## src/rtl/fetch_inject_stage_pkg.sv

```systemverilog
// fetch_inject_stage_pkg: shared widths, opcode constants and fetch state encoding.
package fetch_inject_stage_pkg;
    localparam int INSTR_W = 16;
    localparam int ADDR_W = 32;
    localparam logic [2:0] IMM_OPC = 3'b101;
    localparam logic [INSTR_W-1:0] NOP_OP = 16'h0000;
    typedef enum logic [1:0] {
        FETCH_OP  = 2'd0,
        FETCH_IMM = 2'd1,
        INJECT    = 2'd2
    } fetch_state_t;
endpackage

```

## src/rtl/fetch_inject_stage_int_gate.sv

```systemverilog
// fetch_inject_stage_int_gate: latches the external interrupt and releases it only at an opcode boundary.
module fetch_inject_stage_int_gate
    import fetch_inject_stage_pkg::*;
(
    input  logic         clk,
    input  logic         rst,
    input  logic         ext_int,
    input  logic         icu_ack,
    input  fetch_state_t state,
    output logic         int_flag
);
    logic pending;
    always_ff @(posedge clk or posedge rst) begin
        if (rst) begin
            pending  <= 1'b0;
            int_flag <= 1'b0;
        end else begin
            pending  <= !icu_ack && (pending || ext_int);
            int_flag <= pending && state == FETCH_OP && !icu_ack;
        end
    end
endmodule

```

## src/rtl/fetch_inject_stage.sv

```systemverilog
// fetch_inject_stage: PC and IF/ID register; merges memory fetch with ICU-injected instructions.
module fetch_inject_stage
    import fetch_inject_stage_pkg::*;
#(
    parameter logic [ADDR_W-1:0] RESET_PC = 32'd32,
    parameter logic [2:0]        IMM_OPC  = fetch_inject_stage_pkg::IMM_OPC
) (
    input  logic               clk,
    input  logic               reset,
    output logic [ADDR_W-1:0]  imem_addr,
    input  logic [INSTR_W-1:0] imem_data,
    input  logic               ext_int,
    output logic               icu_int_flag,
    input  logic               icu_active,
    input  logic [INSTR_W-1:0] icu_instr,
    input  logic               icu_stall,
    input  logic               icu_ack,
    input  logic [ADDR_W-1:0]  icu_pc_value,
    input  logic               hz_stall,
    input  logic               br_taken,
    input  logic [ADDR_W-1:0]  br_target,
    output logic [INSTR_W-1:0] ifid_instr,
    output logic [INSTR_W-1:0] ifid_imm,
    output logic               ifid_imm_valid,
    output logic               ifid_valid,
    output logic [ADDR_W-1:0]  ifid_pc
);
    fetch_state_t       state, state_nx;
    logic [ADDR_W-1:0]  pc, pc_nx, ifid_pc_nx;
    logic [INSTR_W-1:0] op_latch, op_latch_nx, ifid_instr_nx, ifid_imm_nx;
    logic               ifid_valid_nx, ifid_imm_valid_nx, two_word;

    assign imem_addr = pc;
    assign two_word  = imem_data[15:13] == IMM_OPC;

    fetch_inject_stage_int_gate u_int_gate (
        .clk      (clk),
        .rst      (reset),
        .ext_int  (ext_int),
        .icu_ack  (icu_ack),
        .state    (state),
        .int_flag (icu_int_flag)
    );

    always_comb begin
        state_nx          = state;
        pc_nx             = pc;
        op_latch_nx       = op_latch;
        ifid_instr_nx     = ifid_instr;
        ifid_imm_nx       = ifid_imm;
        ifid_imm_valid_nx = ifid_imm_valid;
        ifid_valid_nx     = ifid_valid;
        ifid_pc_nx        = ifid_pc;
        if (br_taken) begin
            pc_nx             = br_target;
            ifid_valid_nx     = 1'b0;
            ifid_imm_valid_nx = 1'b0;
            state_nx          = icu_active ? INJECT : FETCH_OP;
        end else if (icu_ack) begin
            pc_nx         = icu_pc_value;
            ifid_valid_nx = 1'b0;
            state_nx      = FETCH_OP;
        end else if (!hz_stall) begin
            if (icu_active) begin
                // pc is frozen, so it is the return address the PUSH words save
                state_nx          = INJECT;
                ifid_instr_nx     = icu_instr;
                ifid_valid_nx     = !icu_stall;
                ifid_imm_valid_nx = 1'b0;
                ifid_pc_nx        = pc;
            end else begin
                case (state)
                    FETCH_OP: begin
                        pc_nx             = pc + 1'b1;
                        op_latch_nx       = two_word ? imem_data : op_latch;
                        state_nx          = two_word ? FETCH_IMM : FETCH_OP;
                        ifid_valid_nx     = !two_word;
                        ifid_instr_nx     = two_word ? ifid_instr : imem_data;
                        ifid_imm_valid_nx = 1'b0;
                        ifid_pc_nx        = two_word ? ifid_pc : pc + 1'b1;
                    end
                    FETCH_IMM: begin
                        pc_nx             = pc + 1'b1;
                        state_nx          = FETCH_OP;
                        ifid_instr_nx     = op_latch;
                        ifid_imm_nx       = imem_data;
                        ifid_imm_valid_nx = 1'b1;
                        ifid_valid_nx     = 1'b1;
                        ifid_pc_nx        = pc + 1'b1;
                    end
                    default: begin
                        state_nx      = FETCH_OP;
                        ifid_valid_nx = 1'b0;
                    end
                endcase
            end
        end
    end

    always_ff @(posedge clk or posedge reset) begin
        if (reset) begin
            state          <= FETCH_OP;
            pc             <= RESET_PC;
            op_latch       <= NOP_OP;
            ifid_instr     <= NOP_OP;
            ifid_imm       <= '0;
            ifid_imm_valid <= 1'b0;
            ifid_valid     <= 1'b0;
            ifid_pc        <= '0;
        end else begin
            state          <= state_nx;
            pc             <= pc_nx;
            op_latch       <= op_latch_nx;
            ifid_instr     <= ifid_instr_nx;
            ifid_imm       <= ifid_imm_nx;
            ifid_imm_valid <= ifid_imm_valid_nx;
            ifid_valid     <= ifid_valid_nx;
            ifid_pc        <= ifid_pc_nx;
        end
    end
endmodule

```

## config.mk

```make
export PLATFORM = asap7
export DESIGN_NAME = fetch_inject_stage
export DESIGN_NICKNAME = d
export VERILOG_FILES = /design/src/rtl/fetch_inject_stage_pkg.sv /design/src/rtl/fetch_inject_stage_int_gate.sv /design/src/rtl/fetch_inject_stage.sv
export SDC_FILE = /design/constraint.sdc
export NUM_CORES = 1
export LEC_CHECK = 0
export ABC_AREA = 1
export ABC_CLOCK_PERIOD_IN_PS = 315
export BUFFER_PORTS_ARGS = -buffer_cell BUFx2_ASAP7_75t_R
export CELL_PAD_IN_SITES_DETAIL_PLACEMENT = 0
export CELL_PAD_IN_SITES_GLOBAL_PLACEMENT = 1
export CORE_ASPECT_RATIO = 0.8
export CORE_MARGIN = 1
export CORE_UTILIZATION = 39
export CORNER = BC
export DETAILED_ROUTE_END_ITERATION = 12
export GPL_ROUTABILITY_DRIVEN = 0
export PLACE_DENSITY = 0.85
export SLEW_MARGIN = 10
export SYNTH_ARGS = -nofsm -noshare
export SYNTH_HDL_FRONTEND = slang
export SYNTH_SLANG_ARGS = --single-unit
```

## constraint.sdc

```tcl
# times in ps, capacitances in fF
create_clock -name clk -period 315 [get_ports clk]
set_input_delay 0 -clock clk [delete_from_list [all_inputs] [get_ports clk]]
set_output_delay 0 -clock clk [all_outputs]
set_load 10 [all_outputs]
```

==> metrics.txt, run 1 <==
# TYPE chip_impl_metric gauge
chip_impl_metric{name="core_region_area",unit="um^2"} 289
chip_impl_metric{name="critical_path_arrival",unit="ps"} 308
chip_impl_metric{name="route.vias.total",unit=""} 10540
chip_impl_metric{name="finalSetupViolations",unit=""} 0
chip_impl_info{name="leading_cell_types_in_the_layout_fill_and_taps_excluded",value="591 x BUFx2_ASAP7_75t_R, 140 x NOR2x1_ASAP7_75t_R, 132 x INVx1_ASAP7_75t_R"} 1
chip_impl_metric{name="finClkSkew",unit="ps"} 4.38
chip_impl_metric{name="m4RoutedLength",unit="um"} 371
chip_impl_metric{name="clock_sink_count",unit=""} 118
chip_impl_metric{name="netlist_area",unit="um^2"} 115
chip_impl_metric{name="yosys_reg_bits",unit=""} 118
chip_impl_metric{name="m3_length",unit="um"} 1510
chip_impl_info{name="worst_setup_path_type",value="reg2reg"} 1
chip_impl_metric{name="global_route_congestion_overflow_total",unit=""} 0
chip_impl_metric{name="setup_ws",unit="ps"} 54.3
chip_impl_metric{name="path_buf_inv",unit=""} 4
chip_impl_metric{name="ios",unit=""} 203
chip_impl_info{name="ys_dominant_reg_cell",value="DFFASRHQNx1_ASAP7_75t_R"} 1
chip_impl_metric{name="globalRouteTotalUtil",unit=""} 0.102
chip_impl_metric{name="worst_r2r_path_depth",unit=""} 9
chip_impl_metric{name="synth_warnings",unit=""} 1
chip_impl_metric{name="die_area",unit="um^2"} 367
chip_impl_info{name="clk_root_buffer_cell",value="BUFx4_ASAP7_75t_R"} 1
chip_impl_metric{name="grt_first_pass_wirelength",unit="um"} 4780
chip_impl_metric{name="maxClockFrequency",unit="MHz"} 3840
chip_impl_metric{name="post_dp_cell_area",unit="um^2"} 135
chip_impl_info{name="run_status",value="completed"} 1
chip_impl_metric{name="worstPathMaxFanout",unit=""} 24
chip_impl_metric{name="synth-async-reset-ratio",unit=""} 1.00
chip_impl_metric{name="share_of_cells_above_drive_strength_1",unit=""} 0.463
chip_impl_metric{name="drv_slew",unit=""} 0
chip_impl_metric{name="placed_cells",unit=""} 1250
chip_impl_metric{name="numCtsBuffers",unit=""} 17
chip_impl_metric{name="total_non_filler_cell_area_in_the_finished_layout",unit="um^2"} 169
chip_impl_metric{name="areaGrowthSynthToFinish",unit="%"} 46.9
chip_impl_metric{name="port_buffers",unit=""} 202
chip_impl_metric{name="cp_num_cells",unit=""} 9
chip_impl_info{name="rsz_0062_raised_after_global_routing",value="false"} 1
chip_impl_metric{name="power-per-cell-area",unit="nW/um^2"} 14100
chip_impl_info{name="routed.top_layer",value="M5"} 1
chip_impl_metric{name="die_h",unit="um"} 17.3
chip_impl_metric{name="effective_utilization_at_floorplan",unit=""} 0.397
chip_impl_metric{name="dr.pass1.iters",unit=""} 4
chip_impl_metric{name="chipWidth",unit="um"} 21.2
chip_impl_metric{name="final.min_clock_period",unit="ps"} 261
chip_impl_metric{name="dp.final_hpwl",unit="um"} 2110
chip_impl_metric{name="number_of_global_route_vias_before_repair",unit=""} 9406
chip_impl_metric{name="drc_errors",unit=""} 0
chip_impl_metric{name="max_cap_violations",unit=""} 0
chip_impl_metric{name="post_route_m2_wirelength",unit="um"} 1240
chip_impl_info{name="synthTopCellsByArea",value="DFFASRHQNx1_ASAP7_75t_R 39%, NOR2x1_ASAP7_75t_R 11%, AO21x1_ASAP7_75t_R 6.3%"} 1
chip_impl_metric{name="via_per_inst",unit=""} 6.32
chip_impl_info{name="crit_path_end_kind",value="flip-flop"} 1
chip_impl_metric{name="grt_max_degree",unit=""} 71
chip_impl_metric{name="setup_slack_at_placement",unit="ps"} 79.0
chip_impl_metric{name="htreeDepth",unit=""} 4
chip_impl_metric{name="clockBufferDepth",unit=""} 2
chip_impl_info{name="path_common_cell",value="BUFx2_ASAP7_75t_R"} 1
chip_impl_metric{name="ant_nets",unit=""} 0
chip_impl_metric{name="report.final.hold_viol_count",unit=""} 0
chip_impl_metric{name="postSynthCellCount",unit=""} 862
chip_impl_metric{name="fp-row-count",unit=""} 56
chip_impl_metric{name="final_min_period_over_clock_period",unit=""} 0.828
chip_impl_metric{name="final-instance-count-excl-fill",unit=""} 1669
chip_impl_metric{name="timing_worst_slew_pin_value",unit="ps"} 169
chip_impl_info{name="worstSetupStartpointType",value="flip-flop"} 1
chip_impl_metric{name="cts.clk_slew.worst_paths",unit="ps"} 13
chip_impl_info{name="synth_top_area_cell",value="DFFASRHQNx1_ASAP7_75t_R"} 1
chip_impl_info{name="layout_commonest_cell",value="BUFx2_ASAP7_75t_R"} 1
chip_impl_metric{name="wl",unit="um"} 3220
chip_impl_metric{name="timing.critical_path.required",unit="ps"} 362
chip_impl_metric{name="seq_area_frac_synth",unit=""} 0.390
chip_impl_info{name="holdCritPathClass",value="in2reg"} 1
chip_impl_metric{name="postSynthAreaPerCell",unit="um^2"} 0.133
chip_impl_metric{name="leakagePower",unit="uW"} 0.0862
chip_impl_metric{name="design.final.nets",unit=""} 1649
chip_impl_metric{name="worst_vdd_ir",unit="V"} 0.00509
chip_impl_info{name="crit_family",value="buffers and inverters"} 1
chip_impl_metric{name="worstHoldPathCells",unit=""} 7
chip_impl_metric{name="timing.critical_path.slowest_cell_delay",unit="ps"} 50
chip_impl_metric{name="antenna_cells_inserted",unit=""} 0
chip_impl_metric{name="clock_latency_of_the_later_clocked_register_in_the_worst_skew_pair",unit="ps"} 63
chip_impl_metric{name="setup_total_negative_slack",unit="ps"} 0
chip_impl_metric{name="wl_per_cell",unit="um"} 1.93
chip_impl_info{name="critical_path.slowest_cell",value="DFFASRHQNx1_ASAP7_75t_R"} 1
chip_impl_metric{name="synth_cell_type_count",unit=""} 31
chip_impl_metric{name="worst_max_slew_margin_expressed_relative_to_the_limit",unit=""} 0.472
chip_impl_info{name="cts_tree",value="done"} 1
chip_impl_metric{name="yosysTopAreaCellShare",unit=""} 0.390
chip_impl_info{name="worstPathCellList",value="NAND2x1 > NAND2x1 > NAND2x2 > BUFx3 > AOI221x1 > BUFx2 > BUFx2 > AOI21x1 > BUFx2"} 1
chip_impl_metric{name="ctsResizeCount",unit=""} 0
chip_impl_metric{name="detailedRoute.firstIterationViolations",unit=""} 200
[final cells by class]
class | instances | area [um^2]
fillers | 1454 | 121
repair buffers | 605 | 44.5
tie cells | 118 | 5.16
flip-flops and latches | 118 | 44.7
clock buffers | 25 | 4.84
multi-input cells | 552 | 59.7
inverters | 133 | 5.85
clock inverters | 6 | 0.437
well taps | 112 | 3.27
[power breakdown]
group	internal [uW]	switching [uW]	total (uW)
Combinational	372	621	994
Clock	433	248	680
Sequential	612	91.6	704
Total	1420	961	2380
[final timing paths]
kind,from,end,slack [ps]
min,br_target[25],imem_addr[25]$_DFFE_PP0P_,1
max,state[1]$_DFFE_PP0P_,imem_addr[19]$_DFFE_PP0P_,54
max reg2reg,state[1]$_DFFE_PP0P_,imem_addr[19]$_DFFE_PP0P_,54
min reg2reg,op_latch[13]$_DFFE_PP0P_,op_latch[13]$_DFFE_PP0P_,37
max in group asynchronous,reset,ifid_pc[27]$_DFFE_PP0P_,211
min in group asynchronous,reset,ifid_instr[6]$_DFFE_PP0P_,6
[kinds of logic (layout without fill, tap and decap cells)]
family	count (synthesis)	in the layout	share of synthesized area
xor+xnor	18	18	0.0252
other cells	1	118	0.000381
buf+inv	191	769	0.0898
compound gates	244	244	0.257
simple gates	290	290	0.237
flops	118	118	0.390
[what timing repair did]
action | 4_1_cts | 5_1_grt
hold endpoints to repair | 154 | 118
setup buffers | 0 | 0
hold buffers | 260 | 128
[routing by layer]
| metal | vias up | track usage |
|---|---|---|
| M1 | 4022 | - |
| M2 | 5694 | 0.243 |
| M3 | 707 | 0.194 |
| M4 | 117 | 0.0416 |
| M5 | 0 | 0.0230 |
| M6 | 0 | 0 |
| M7 | - | 0 |
[worst reg2reg max path, stage by stage, from the launching register on]
cell,delay (ps)
DFFASRHQNx1_ASAP7_75t_R,50
NAND2x1_ASAP7_75t_R,22
NAND2x1_ASAP7_75t_R,13
NAND2x2_ASAP7_75t_R,28
BUFx3_ASAP7_75t_R,46
AOI221x1_ASAP7_75t_R,29
BUFx2_ASAP7_75t_R,22
BUFx2_ASAP7_75t_R,14
AOI21x1_ASAP7_75t_R,8
BUFx2_ASAP7_75t_R,15
[state kept, by name (all words and copies together), names as in the netlist]
| signal | count |
|---|---|
| ifid_pc | 32 |
| u_int_gate.pending | 1 |
| u_int_gate.int_flag | 1 |
| imem_addr | 32 |
| ifid_imm | 16 |
| ifid_instr | 16 |
| state | 2 |
| ifid_valid | 1 |
| op_latch | 16 |
| ifid_imm_valid | 1 |
[synthesized netlist by cell type, types with 4 or more instances]
cell,n
AND2x2_ASAP7_75t_R,33
AO21x1_ASAP7_75t_R,83
AOI21x1_ASAP7_75t_R,41
AOI221x1_ASAP7_75t_R,29
AOI22x1_ASAP7_75t_R,15
BUFx2_ASAP7_75t_R,47
BUFx3_ASAP7_75t_R,9
DFFASRHQNx1_ASAP7_75t_R,118
INVx1_ASAP7_75t_R,133
NAND2x1_ASAP7_75t_R,82
NAND3x1_ASAP7_75t_R,13
NOR2x1_ASAP7_75t_R,141
NOR2x2_ASAP7_75t_R,4
NOR3x1_ASAP7_75t_R,7
OA211x2_ASAP7_75t_R,4
OA21x2_ASAP7_75t_R,14
OAI21x1_ASAP7_75t_R,38
OAI22x1_ASAP7_75t_R,13
OR2x2_ASAP7_75t_R,4
XOR2x2_ASAP7_75t_R,18
[stage by stage]
stage	power, uW	hold slack, ps	utilization
detailed placement	1560	16.5	0.467
CTS	2340	-38.6	0.551
floorplan	1390	2.92	-
finish	2380	1.47	0.583
global placement	1560	16.2	0.467
global route	2450	-0.130	0.583
Note: power is estimated with default switching activity, not from simulation.
==> run 2, diff against run 1 <==
--- a/config.mk
+++ b/config.mk
@@ -5,8 +5,8 @@
 export SDC_FILE = /design/constraint.sdc
 export NUM_CORES = 1
 export LEC_CHECK = 0
-export ABC_AREA = 1
-export ABC_CLOCK_PERIOD_IN_PS = 315
+export ABC_AREA = 0
+export ABC_CLOCK_PERIOD_IN_PS = 210
 export BUFFER_PORTS_ARGS = -buffer_cell BUFx2_ASAP7_75t_R
 export CELL_PAD_IN_SITES_DETAIL_PLACEMENT = 0
 export CELL_PAD_IN_SITES_GLOBAL_PLACEMENT = 1
@@ -16,7 +16,7 @@
 export CORNER = BC
 export DETAILED_ROUTE_END_ITERATION = 12
 export GPL_ROUTABILITY_DRIVEN = 0
-export PLACE_DENSITY = 0.85
+export PLACE_DENSITY = 0.86
 export SLEW_MARGIN = 10
 export SYNTH_ARGS = -nofsm -noshare
 export SYNTH_HDL_FRONTEND = slang
==> constraint.sdc (replaced) <==
# times in ps, capacitances in fF
create_clock -name clk -period 210 [get_ports clk]
set_input_delay 0 -clock clk [delete_from_list [all_inputs] [get_ports clk]]
set_output_delay 0 -clock clk [all_outputs]
set_load 10 [all_outputs]
==> metrics.txt, run 2 <==
# TYPE chip_impl_metric gauge
chip_impl_info{name="crit_family",value="simple AND/OR/NAND/NOR gates"} 1
chip_impl_metric{name="clock_sink_count",unit=""} 118
chip_impl_metric{name="synth_warnings",unit=""} 1
chip_impl_metric{name="timing.critical_path.slowest_cell_delay",unit="ps"} 43
chip_impl_info{name="hold_path_startpoint",value="icu_instr[2]"} 1
chip_impl_info{name="clk_root_buffer_cell",value="BUFx4_ASAP7_75t_R"} 1
chip_impl_metric{name="post-layout-total-power",unit="uW"} 3220
chip_impl_info{name="path_common_cell",value="OR4x1_ASAP7_75t_R"} 1
chip_impl_metric{name="synth-async-reset-ratio",unit=""} 1.00
chip_impl_metric{name="ios",unit=""} 203
chip_impl_metric{name="core_region_area",unit="um^2"} 268
chip_impl_metric{name="finalSetupViolations",unit=""} 3
chip_impl_metric{name="die_area",unit="um^2"} 341
chip_impl_metric{name="htreeDepth",unit=""} 4
chip_impl_metric{name="design.final.nets",unit=""} 1580
chip_impl_metric{name="grt_first_pass_wirelength",unit="um"} 4870
chip_impl_metric{name="clock_latency_of_the_later_clocked_register_in_the_worst_skew_pair",unit="ps"} 63
chip_impl_metric{name="placed_cells",unit=""} 1227
chip_impl_info{name="worstPathCellList",value="OR4x1 > OR3x2 > BUFx6f > OR4x1 > XNOR2x2 > AO21x1"} 1
chip_impl_info{name="worst_setup_path_type",value="reg2reg"} 1
chip_impl_metric{name="finClkSkew",unit="ps"} 3.72
chip_impl_metric{name="final_min_period_over_clock_period",unit=""} 1.00
chip_impl_metric{name="fin_worst_hold_slack",unit="ps"} 1.48
chip_impl_metric{name="final-seq-area",unit="um^2"} 44.7
chip_impl_info{name="holdCritPathClass",value="in2reg"} 1
chip_impl_metric{name="critical_path_arrival",unit="ps"} 259
chip_impl_metric{name="seq_area_frac_synth",unit=""} 0.424
chip_impl_info{name="worstSetupStartpointType",value="flip-flop"} 1
chip_impl_metric{name="ant_nets",unit=""} 0
chip_impl_metric{name="worst_max_slew_margin_expressed_relative_to_the_limit",unit=""} 0.669
chip_impl_metric{name="max_cap_violations",unit=""} 0
chip_impl_metric{name="final-instance-count-excl-fill",unit=""} 1595
chip_impl_metric{name="drc_errors",unit=""} 0
chip_impl_metric{name="port_buffers",unit=""} 202
chip_impl_metric{name="synth_cell_type_count",unit=""} 38
chip_impl_info{name="worstReg2RegStart",value="imem_addr[9]$_DFFE_PP0P_"} 1
chip_impl_metric{name="clockBufferDepth",unit=""} 2
chip_impl_metric{name="leakagePower",unit="uW"} 0.0916
chip_impl_info{name="critical_path.slowest_cell",value="DFFASRHQNx1_ASAP7_75t_R"} 1
chip_impl_metric{name="timing.critical_path.required",unit="ps"} 258
chip_impl_metric{name="antenna_cells_inserted",unit=""} 0
chip_impl_metric{name="global_route_congestion_overflow_total",unit=""} 0
chip_impl_metric{name="numCtsBuffers",unit=""} 17
chip_impl_metric{name="areaGrowthSynthToFinish",unit="%"} 53.9
chip_impl_metric{name="worst_vdd_ir",unit="V"} 0.00689
chip_impl_metric{name="globalRouteTotalUtil",unit=""} 0.112
chip_impl_metric{name="share_of_cells_above_drive_strength_1",unit=""} 0.549
chip_impl_metric{name="final.min_clock_period",unit="ps"} 211
chip_impl_info{name="crit_path_end_kind",value="flip-flop"} 1
chip_impl_info{name="rsz_0062_raised_after_global_routing",value="true"} 1
chip_impl_metric{name="die_h",unit="um"} 16.7
chip_impl_info{name="run_status",value="finished with violations"} 1
chip_impl_metric{name="wl_per_cell",unit="um"} 2.06
chip_impl_info{name="leading_cell_types_in_the_layout_fill_and_taps_excluded",value="535 x BUFx2_ASAP7_75t_R, 129 x INVx1_ASAP7_75t_R, 118 x DFFASRHQNx1_ASAP7_75t_R, 118 x TIEHIx1_ASAP7_75t_R, 75 x AO21x1_ASAP7_75t_R"} 1
chip_impl_metric{name="netlist_area",unit="um^2"} 105
chip_impl_metric{name="wl",unit="um"} 3290
chip_impl_metric{name="power-per-cell-area",unit="nW/um^2"} 19900
chip_impl_metric{name="grt_max_degree",unit=""} 38
chip_impl_metric{name="detailedRoute.firstIterationViolations",unit=""} 255
chip_impl_metric{name="dr.pass1.iters",unit=""} 4
chip_impl_metric{name="effective_utilization_at_floorplan",unit=""} 0.394
chip_impl_info{name="worst_setup_path_startpoint",value="imem_addr[9]$_DFFE_PP0P_"} 1
chip_impl_info{name="synth.most_common_cell",value="INVx1_ASAP7_75t_R"} 1
chip_impl_metric{name="path_buf_inv",unit=""} 1
chip_impl_metric{name="dp.final_hpwl",unit="um"} 2170
chip_impl_metric{name="report.final.hold_viol_count",unit=""} 0
chip_impl_metric{name="fillerInstances",unit=""} 1377
chip_impl_info{name="layout_commonest_cell",value="BUFx2_ASAP7_75t_R"} 1
chip_impl_metric{name="postSynthCellCount",unit=""} 778
chip_impl_metric{name="multi_input_comb_area",unit="um^2"} 50.8
chip_impl_metric{name="maxClockFrequency",unit="MHz"} 4740
chip_impl_info{name="cts_tree",value="done"} 1
chip_impl_info{name="yosys-top-cells-count",value="130 x INVx1_ASAP7_75t_R, 118 x DFFASRHQNx1_ASAP7_75t_R, 75 x AO21x1_ASAP7_75t_R"} 1
chip_impl_info{name="ys_dominant_reg_cell",value="DFFASRHQNx1_ASAP7_75t_R"} 1
chip_impl_metric{name="postSynthAreaPerCell",unit="um^2"} 0.136
chip_impl_metric{name="via_per_inst",unit=""} 6.73
chip_impl_info{name="violations",value="negative setup slack"} 1
chip_impl_metric{name="timing_worst_slew_pin_value",unit="ps"} 106
chip_impl_metric{name="route.vias.total",unit=""} 10732
chip_impl_metric{name="number_of_global_route_vias_before_repair",unit=""} 9781
chip_impl_metric{name="worstPathMaxFanout",unit=""} 6
chip_impl_metric{name="yosysTopAreaCellShare",unit=""} 0.424
chip_impl_metric{name="setup_ws",unit="ps"} -1.00
chip_impl_metric{name="chipWidth",unit="um"} 20.4
chip_impl_metric{name="yosys_reg_bits",unit=""} 118
chip_impl_metric{name="cts.clk_slew.worst_paths",unit="ps"} 12
chip_impl_metric{name="fp-row-count",unit=""} 54
chip_impl_metric{name="drv_slew",unit=""} 0
chip_impl_info{name="synthTopCellsByArea",value="DFFASRHQNx1_ASAP7_75t_R 42%, AO21x1_ASAP7_75t_R 6.2%, OA21x2_ASAP7_75t_R 5.4%"} 1
chip_impl_info{name="synth_top_area_cell",value="DFFASRHQNx1_ASAP7_75t_R"} 1
==> run 2: changes by cell type after synthesis, sizes merged, moves of 21 or more <==
cell,previous run,this run
AOI21,41,8
NOR2,145,8
OAI21,38,11
OR4,0,27
OA211,4,37
AOI221,29,1
OR3,0,30
NAND2,84,63
OA21,14,56
==> run 2: per-stage QoR <==
stage	setup TNS [ps]	util	area (um^2)	setup WS, ps
2_1_floorplan	-50.1	-	111	-9.03
3_3_place_gp	0	0.493	132	3.40
3_5_place_dp	0	0.493	132	1.32
4_1_cts	0	0.582	156	0.0720
5_1_grt	-35.6	0.606	162	-5.21
6_report	-1.80	0.606	162	-1.00
==> run 2: worst reg2reg max path, stage by stage (launching register included) <==
cell	delay, ps
DFFASRHQNx1_ASAP7_75t_R	43
OR4x1_ASAP7_75t_R	32
OR3x2_ASAP7_75t_R	32
BUFx6f_ASAP7_75t_R	20
OR4x1_ASAP7_75t_R	34
XNOR2x2_ASAP7_75t_R	24
AO21x1_ASAP7_75t_R	13
==> run 2: final timing paths <==
| kind | endpoint | slack [ps] | cells after the start |
|---|---|---|---|
| hold reg to reg | op_latch[13]$_DFFE_PP0P_ | 37 | 1 |
| min in group asynchronous | ifid_pc[30]$_DFFE_PP0P_ | 10 | 7 |
| setup / recovery | ifid_pc[22]$_DFFE_PP0P_ | -1 | 6 |
| max in group asynchronous | imem_addr[5]$_DFFE_PP1P_ | 125 | 7 |
| hold / removal | ifid_instr[2]$_DFFE_PP0P_ | 1 | 6 |
| setup reg to reg | ifid_pc[22]$_DFFE_PP0P_ | -1 | 6 |
==> run 2: kinds of logic (layout without fill, tap and decap cells) <==
logic type	after synthesis	count (layout)	share of synthesized area
flip-flops	118	118	0.424
AND/OR/NAND/NOR	210	210	0.188
buffers and inverters	187	779	0.0968
other	1	118	0.000415
AO/OA/AOI/OAI	248	248	0.270
XOR/XNOR	14	14	0.0216
==> run 2: routing by layer <==
layer / wire length [um] / part of all wire / up-vias / GRT usage
M6: 0 / 0 / 0 / 0
M7: 0 / 0 / - / 0
M2: 1150 / 0.35 / 5693 / 0.267
M5: 119 / 0.036 / 2 / 0.0280
M3: 1570 / 0.48 / 929 / 0.220
M1: - / - / 3962 / -
M4: 440 / 0.13 / 146 / 0.0347
==> run 2: cell type report <==
cell class              instances  share of cell area
multi-input cells             472               0.313
repair buffers                619               0.293
flip-flops and latches        118               0.276
inverters                     130              0.0352
tie cells                     118              0.0318
clock buffers                  25              0.0299
well taps                     108              0.0194
clock inverters                 5             0.00252
==> run 2: where the power goes <==
part,total [uW],switching [uW],internal (uW)
registers,921,67.6,854
clock network,1020,365,654
logic,1280,768,516
==> run 2: timing repair <==
action,in CTS,in global routing
setup buffers,1,6
endpoints found under the hold margin,189,31
gates resized for setup,0,5
endpoints found under the setup margin,8,26
pin swaps,6,12
hold buffers,255,76
==> run 3, diff against run 2 <==
--- a/config.mk
+++ b/config.mk
@@ -17,6 +17,7 @@
 export DETAILED_ROUTE_END_ITERATION = 12
 export GPL_ROUTABILITY_DRIVEN = 0
 export PLACE_DENSITY = 0.86
+export RECOVER_POWER = 50
 export SLEW_MARGIN = 10
 export SYNTH_ARGS = -nofsm -noshare
 export SYNTH_HDL_FRONTEND = slang
==> metrics.txt, run 3 (synthesized netlist as in run 2, its figures left out) <==
# TYPE chip_impl_metric gauge
chip_impl_metric{name="route.vias.total",unit=""} 10740
chip_impl_metric{name="timing.critical_path.slowest_cell_delay",unit="ps"} 43
chip_impl_metric{name="fp-row-count",unit=""} 54
chip_impl_metric{name="post_dp_cell_area",unit="um^2"} 132
chip_impl_metric{name="m2_usage",unit=""} 0.267
chip_impl_metric{name="finalSetupViolations",unit=""} 8
chip_impl_metric{name="drv_slew",unit=""} 0
chip_impl_metric{name="path_buf_inv",unit=""} 1
chip_impl_metric{name="cts.clk_slew.worst_paths",unit="ps"} 12
chip_impl_metric{name="setup_ws",unit="ps"} -2.07
chip_impl_info{name="worst_setup_path_type",value="reg2reg"} 1
chip_impl_metric{name="m3_length",unit="um"} 1580
chip_impl_metric{name="global_route_congestion_overflow_total",unit=""} 0
chip_impl_info{name="holdCritPathClass",value="in2reg"} 1
chip_impl_metric{name="max_cap_violations",unit=""} 0
chip_impl_metric{name="detailedRoute.firstIterationViolations",unit=""} 268
chip_impl_metric{name="post_route_m2_wirelength",unit="um"} 1150
chip_impl_metric{name="share_of_cells_above_drive_strength_1",unit=""} 0.548
chip_impl_metric{name="via_per_inst",unit=""} 6.73
chip_impl_metric{name="dr.pass1.iters",unit=""} 4
chip_impl_metric{name="maxClockFrequency",unit="MHz"} 4720
chip_impl_metric{name="p_int",unit="uW"} 2020
chip_impl_metric{name="dp.final_hpwl",unit="um"} 2170
chip_impl_metric{name="switching_share",unit=""} 0.372
chip_impl_metric{name="post-layout-total-power",unit="uW"} 3220
chip_impl_metric{name="htreeDepth",unit=""} 4
chip_impl_metric{name="final-instance-count-excl-fill",unit=""} 1595
chip_impl_metric{name="worstPathMaxFanout",unit=""} 6
chip_impl_info{name="rsz_0062_raised_after_global_routing",value="true"} 1
chip_impl_metric{name="areaGrowthSynthToFinish",unit="%"} 53.7
chip_impl_metric{name="total_switching_power",unit="uW"} 1200
chip_impl_info{name="crit_family",value="simple AND/OR/NAND/NOR gates"} 1
chip_impl_info{name="run_status",value="finished with violations"} 1
chip_impl_metric{name="multi_input_comb_area",unit="um^2"} 50.8
chip_impl_metric{name="core_region_area",unit="um^2"} 268
chip_impl_metric{name="final-seq-area",unit="um^2"} 44.7
chip_impl_metric{name="port_buffers",unit=""} 202
chip_impl_metric{name="final_util",unit=""} 0.606
chip_impl_metric{name="ios",unit=""} 203
chip_impl_metric{name="number_of_global_route_vias_before_repair",unit=""} 9781
chip_impl_metric{name="globalRouteTotalUtil",unit=""} 0.112
chip_impl_info{name="crit_path_end_kind",value="flip-flop"} 1
chip_impl_metric{name="drc_errors",unit=""} 0
chip_impl_metric{name="total_non_filler_cell_area_in_the_finished_layout",unit="um^2"} 162
chip_impl_metric{name="leakagePower",unit="uW"} 0.0914
chip_impl_metric{name="die_area",unit="um^2"} 341
chip_impl_metric{name="timing_worst_slew_pin_value",unit="ps"} 107
chip_impl_metric{name="placed_cells",unit=""} 1227
chip_impl_info{name="path_common_cell",value="OR4x1_ASAP7_75t_R"} 1
chip_impl_info{name="clk_root_buffer_cell",value="BUFx4_ASAP7_75t_R"} 1
chip_impl_metric{name="clockBufferDepth",unit=""} 2
chip_impl_metric{name="report.final.hold_viol_count",unit=""} 0
chip_impl_metric{name="power_frac_seq",unit=""} 0.286
chip_impl_metric{name="fillerInstances",unit=""} 1382
chip_impl_metric{name="setup_total_negative_slack",unit="ps"} -6.01
chip_impl_metric{name="groute.layer.m3.usage",unit=""} 0.220
chip_impl_metric{name="wl",unit="um"} 3290
chip_impl_metric{name="finClkSkew",unit="ps"} 3.79
chip_impl_metric{name="effective_utilization_at_floorplan",unit=""} 0.394
chip_impl_metric{name="m4RoutedLength",unit="um"} 440
chip_impl_metric{name="power-per-cell-area",unit="nW/um^2"} 19900
chip_impl_info{name="critical_path.slowest_cell",value="DFFASRHQNx1_ASAP7_75t_R"} 1
chip_impl_metric{name="final_min_period_over_clock_period",unit=""} 1.01
chip_impl_metric{name="critical_path_arrival",unit="ps"} 260
chip_impl_metric{name="die_h",unit="um"} 16.7
chip_impl_info{name="layout_commonest_cell",value="BUFx2_ASAP7_75t_R"} 1
chip_impl_metric{name="p_clk_frac",unit=""} 0.316
chip_impl_metric{name="ant_nets",unit=""} 0
chip_impl_info{name="worstSetupStartpointType",value="flip-flop"} 1
chip_impl_metric{name="reg2reg_slack",unit="ps"} -2
chip_impl_metric{name="chipWidth",unit="um"} 20.4
chip_impl_metric{name="numCtsBuffers",unit=""} 17
chip_impl_metric{name="worst_max_slew_margin_expressed_relative_to_the_limit",unit=""} 0.665
chip_impl_metric{name="antenna_cells_inserted",unit=""} 0
chip_impl_metric{name="design.final.nets",unit=""} 1580
chip_impl_metric{name="clock_sink_count",unit=""} 118
chip_impl_metric{name="final.min_clock_period",unit="ps"} 212
chip_impl_metric{name="combinationalPowerShare",unit=""} 0.398
chip_impl_info{name="cts_tree",value="done"} 1
chip_impl_metric{name="clock_latency_of_the_later_clocked_register_in_the_worst_skew_pair",unit="ps"} 62
chip_impl_info{name="violations",value="negative setup slack"} 1
chip_impl_metric{name="timing.critical_path.required",unit="ps"} 258
chip_impl_info{name="global_route.peak_usage_layer",value="M2"} 1
chip_impl_metric{name="worst_vdd_ir",unit="V"} 0.00683
chip_impl_metric{name="wl_per_cell",unit="um"} 2.06
chip_impl_metric{name="grt_max_degree",unit=""} 38
chip_impl_info{name="leading_cell_types_in_the_layout_fill_and_taps_excluded",value="540 x BUFx2_ASAP7_75t_R, 130 x INVx1_ASAP7_75t_R, 118 x DFFASRHQNx1_ASAP7_75t_R, 118 x TIEHIx1_ASAP7_75t_R, 75 x AO21x1_ASAP7_75t_R"} 1
chip_impl_info{name="worstPathCellList",value="OR4x1 > OR3x2 > BUFx6f > OR4x1 > XNOR2x2 > AO21x1"} 1
chip_impl_metric{name="global_route.usage.m4",unit=""} 0.0347
chip_impl_metric{name="grt_first_pass_wirelength",unit="um"} 4870
run 3: timing repair:
item	4_1_cts	5_1_grt
hold buffers	255	76
resized for setup	0	5
setup endpoints to repair	8	26
hold endpoints to repair	189	31
pin swaps	6	12
setup buffers	1	6
run 3: path summary, 6_finish.rpt:
path,endpoint,from,cells past startpoint
max,ifid_pc[22]$_DFFE_PP0P_,imem_addr[9]$_DFFE_PP0P_,6
min,ifid_instr[2]$_DFFE_PP0P_,icu_instr[2],6
max reg2reg,ifid_pc[22]$_DFFE_PP0P_,imem_addr[9]$_DFFE_PP0P_,6
min reg2reg,op_latch[13]$_DFFE_PP0P_,op_latch[13]$_DFFE_PP0P_,1
max in group asynchronous,imem_addr[5]$_DFFE_PP1P_,reset,7
min in group asynchronous,u_int_gate.pending$_DFF_PP0_,reset,7
run 3: cell type report:
cell class / count / area share
timing repair buffer: 619 / 0.292
clock buffer: 25 / 0.0299
clock inverter: 5 / 0.00252
sequential: 118 / 0.276
tie: 118 / 0.0318
inverter: 130 / 0.0351
multi-input combinational: 472 / 0.313
tap: 108 / 0.0194
run 3: tightest hold or removal path, delay by kind of cell:
family | cells | cell delay (ps)
buffers and inverters | 4 | 47
AOI/OAI and AO/OA | 2 | 28
run 3: per-layer routing:
metal | part of all wire | up-vias
M5 | 0.037 | 2
M1 | - | 3962
M7 | 0 | -
M2 | 0.35 | 5707
M6 | 0 | 0
M3 | 0.48 | 919
M4 | 0.13 | 150
run 3: power groups by stage:
stage | combinational [uW] | clock [uW] | sequential, uW
after floorplan | 836 | 0 | 945
after global placement | 1120 | 0 | 933
after detailed placement | 1120 | 0 | 935
after CTS | 1240 | 1030 | 921
after global routing | 1320 | 1050 | 928
final | 1280 | 1020 | 922
run 3: per-stage QoR:
stage	hold slack [ps]	setup slack [ps]
6_report	1.45	-2.07
2_1_floorplan	0.843	-9.03
3_5_place_dp	15.6	1.32
4_1_cts	-33.6	0.0720
5_1_grt	0.284	-5.21
3_3_place_gp	15.8	3.40
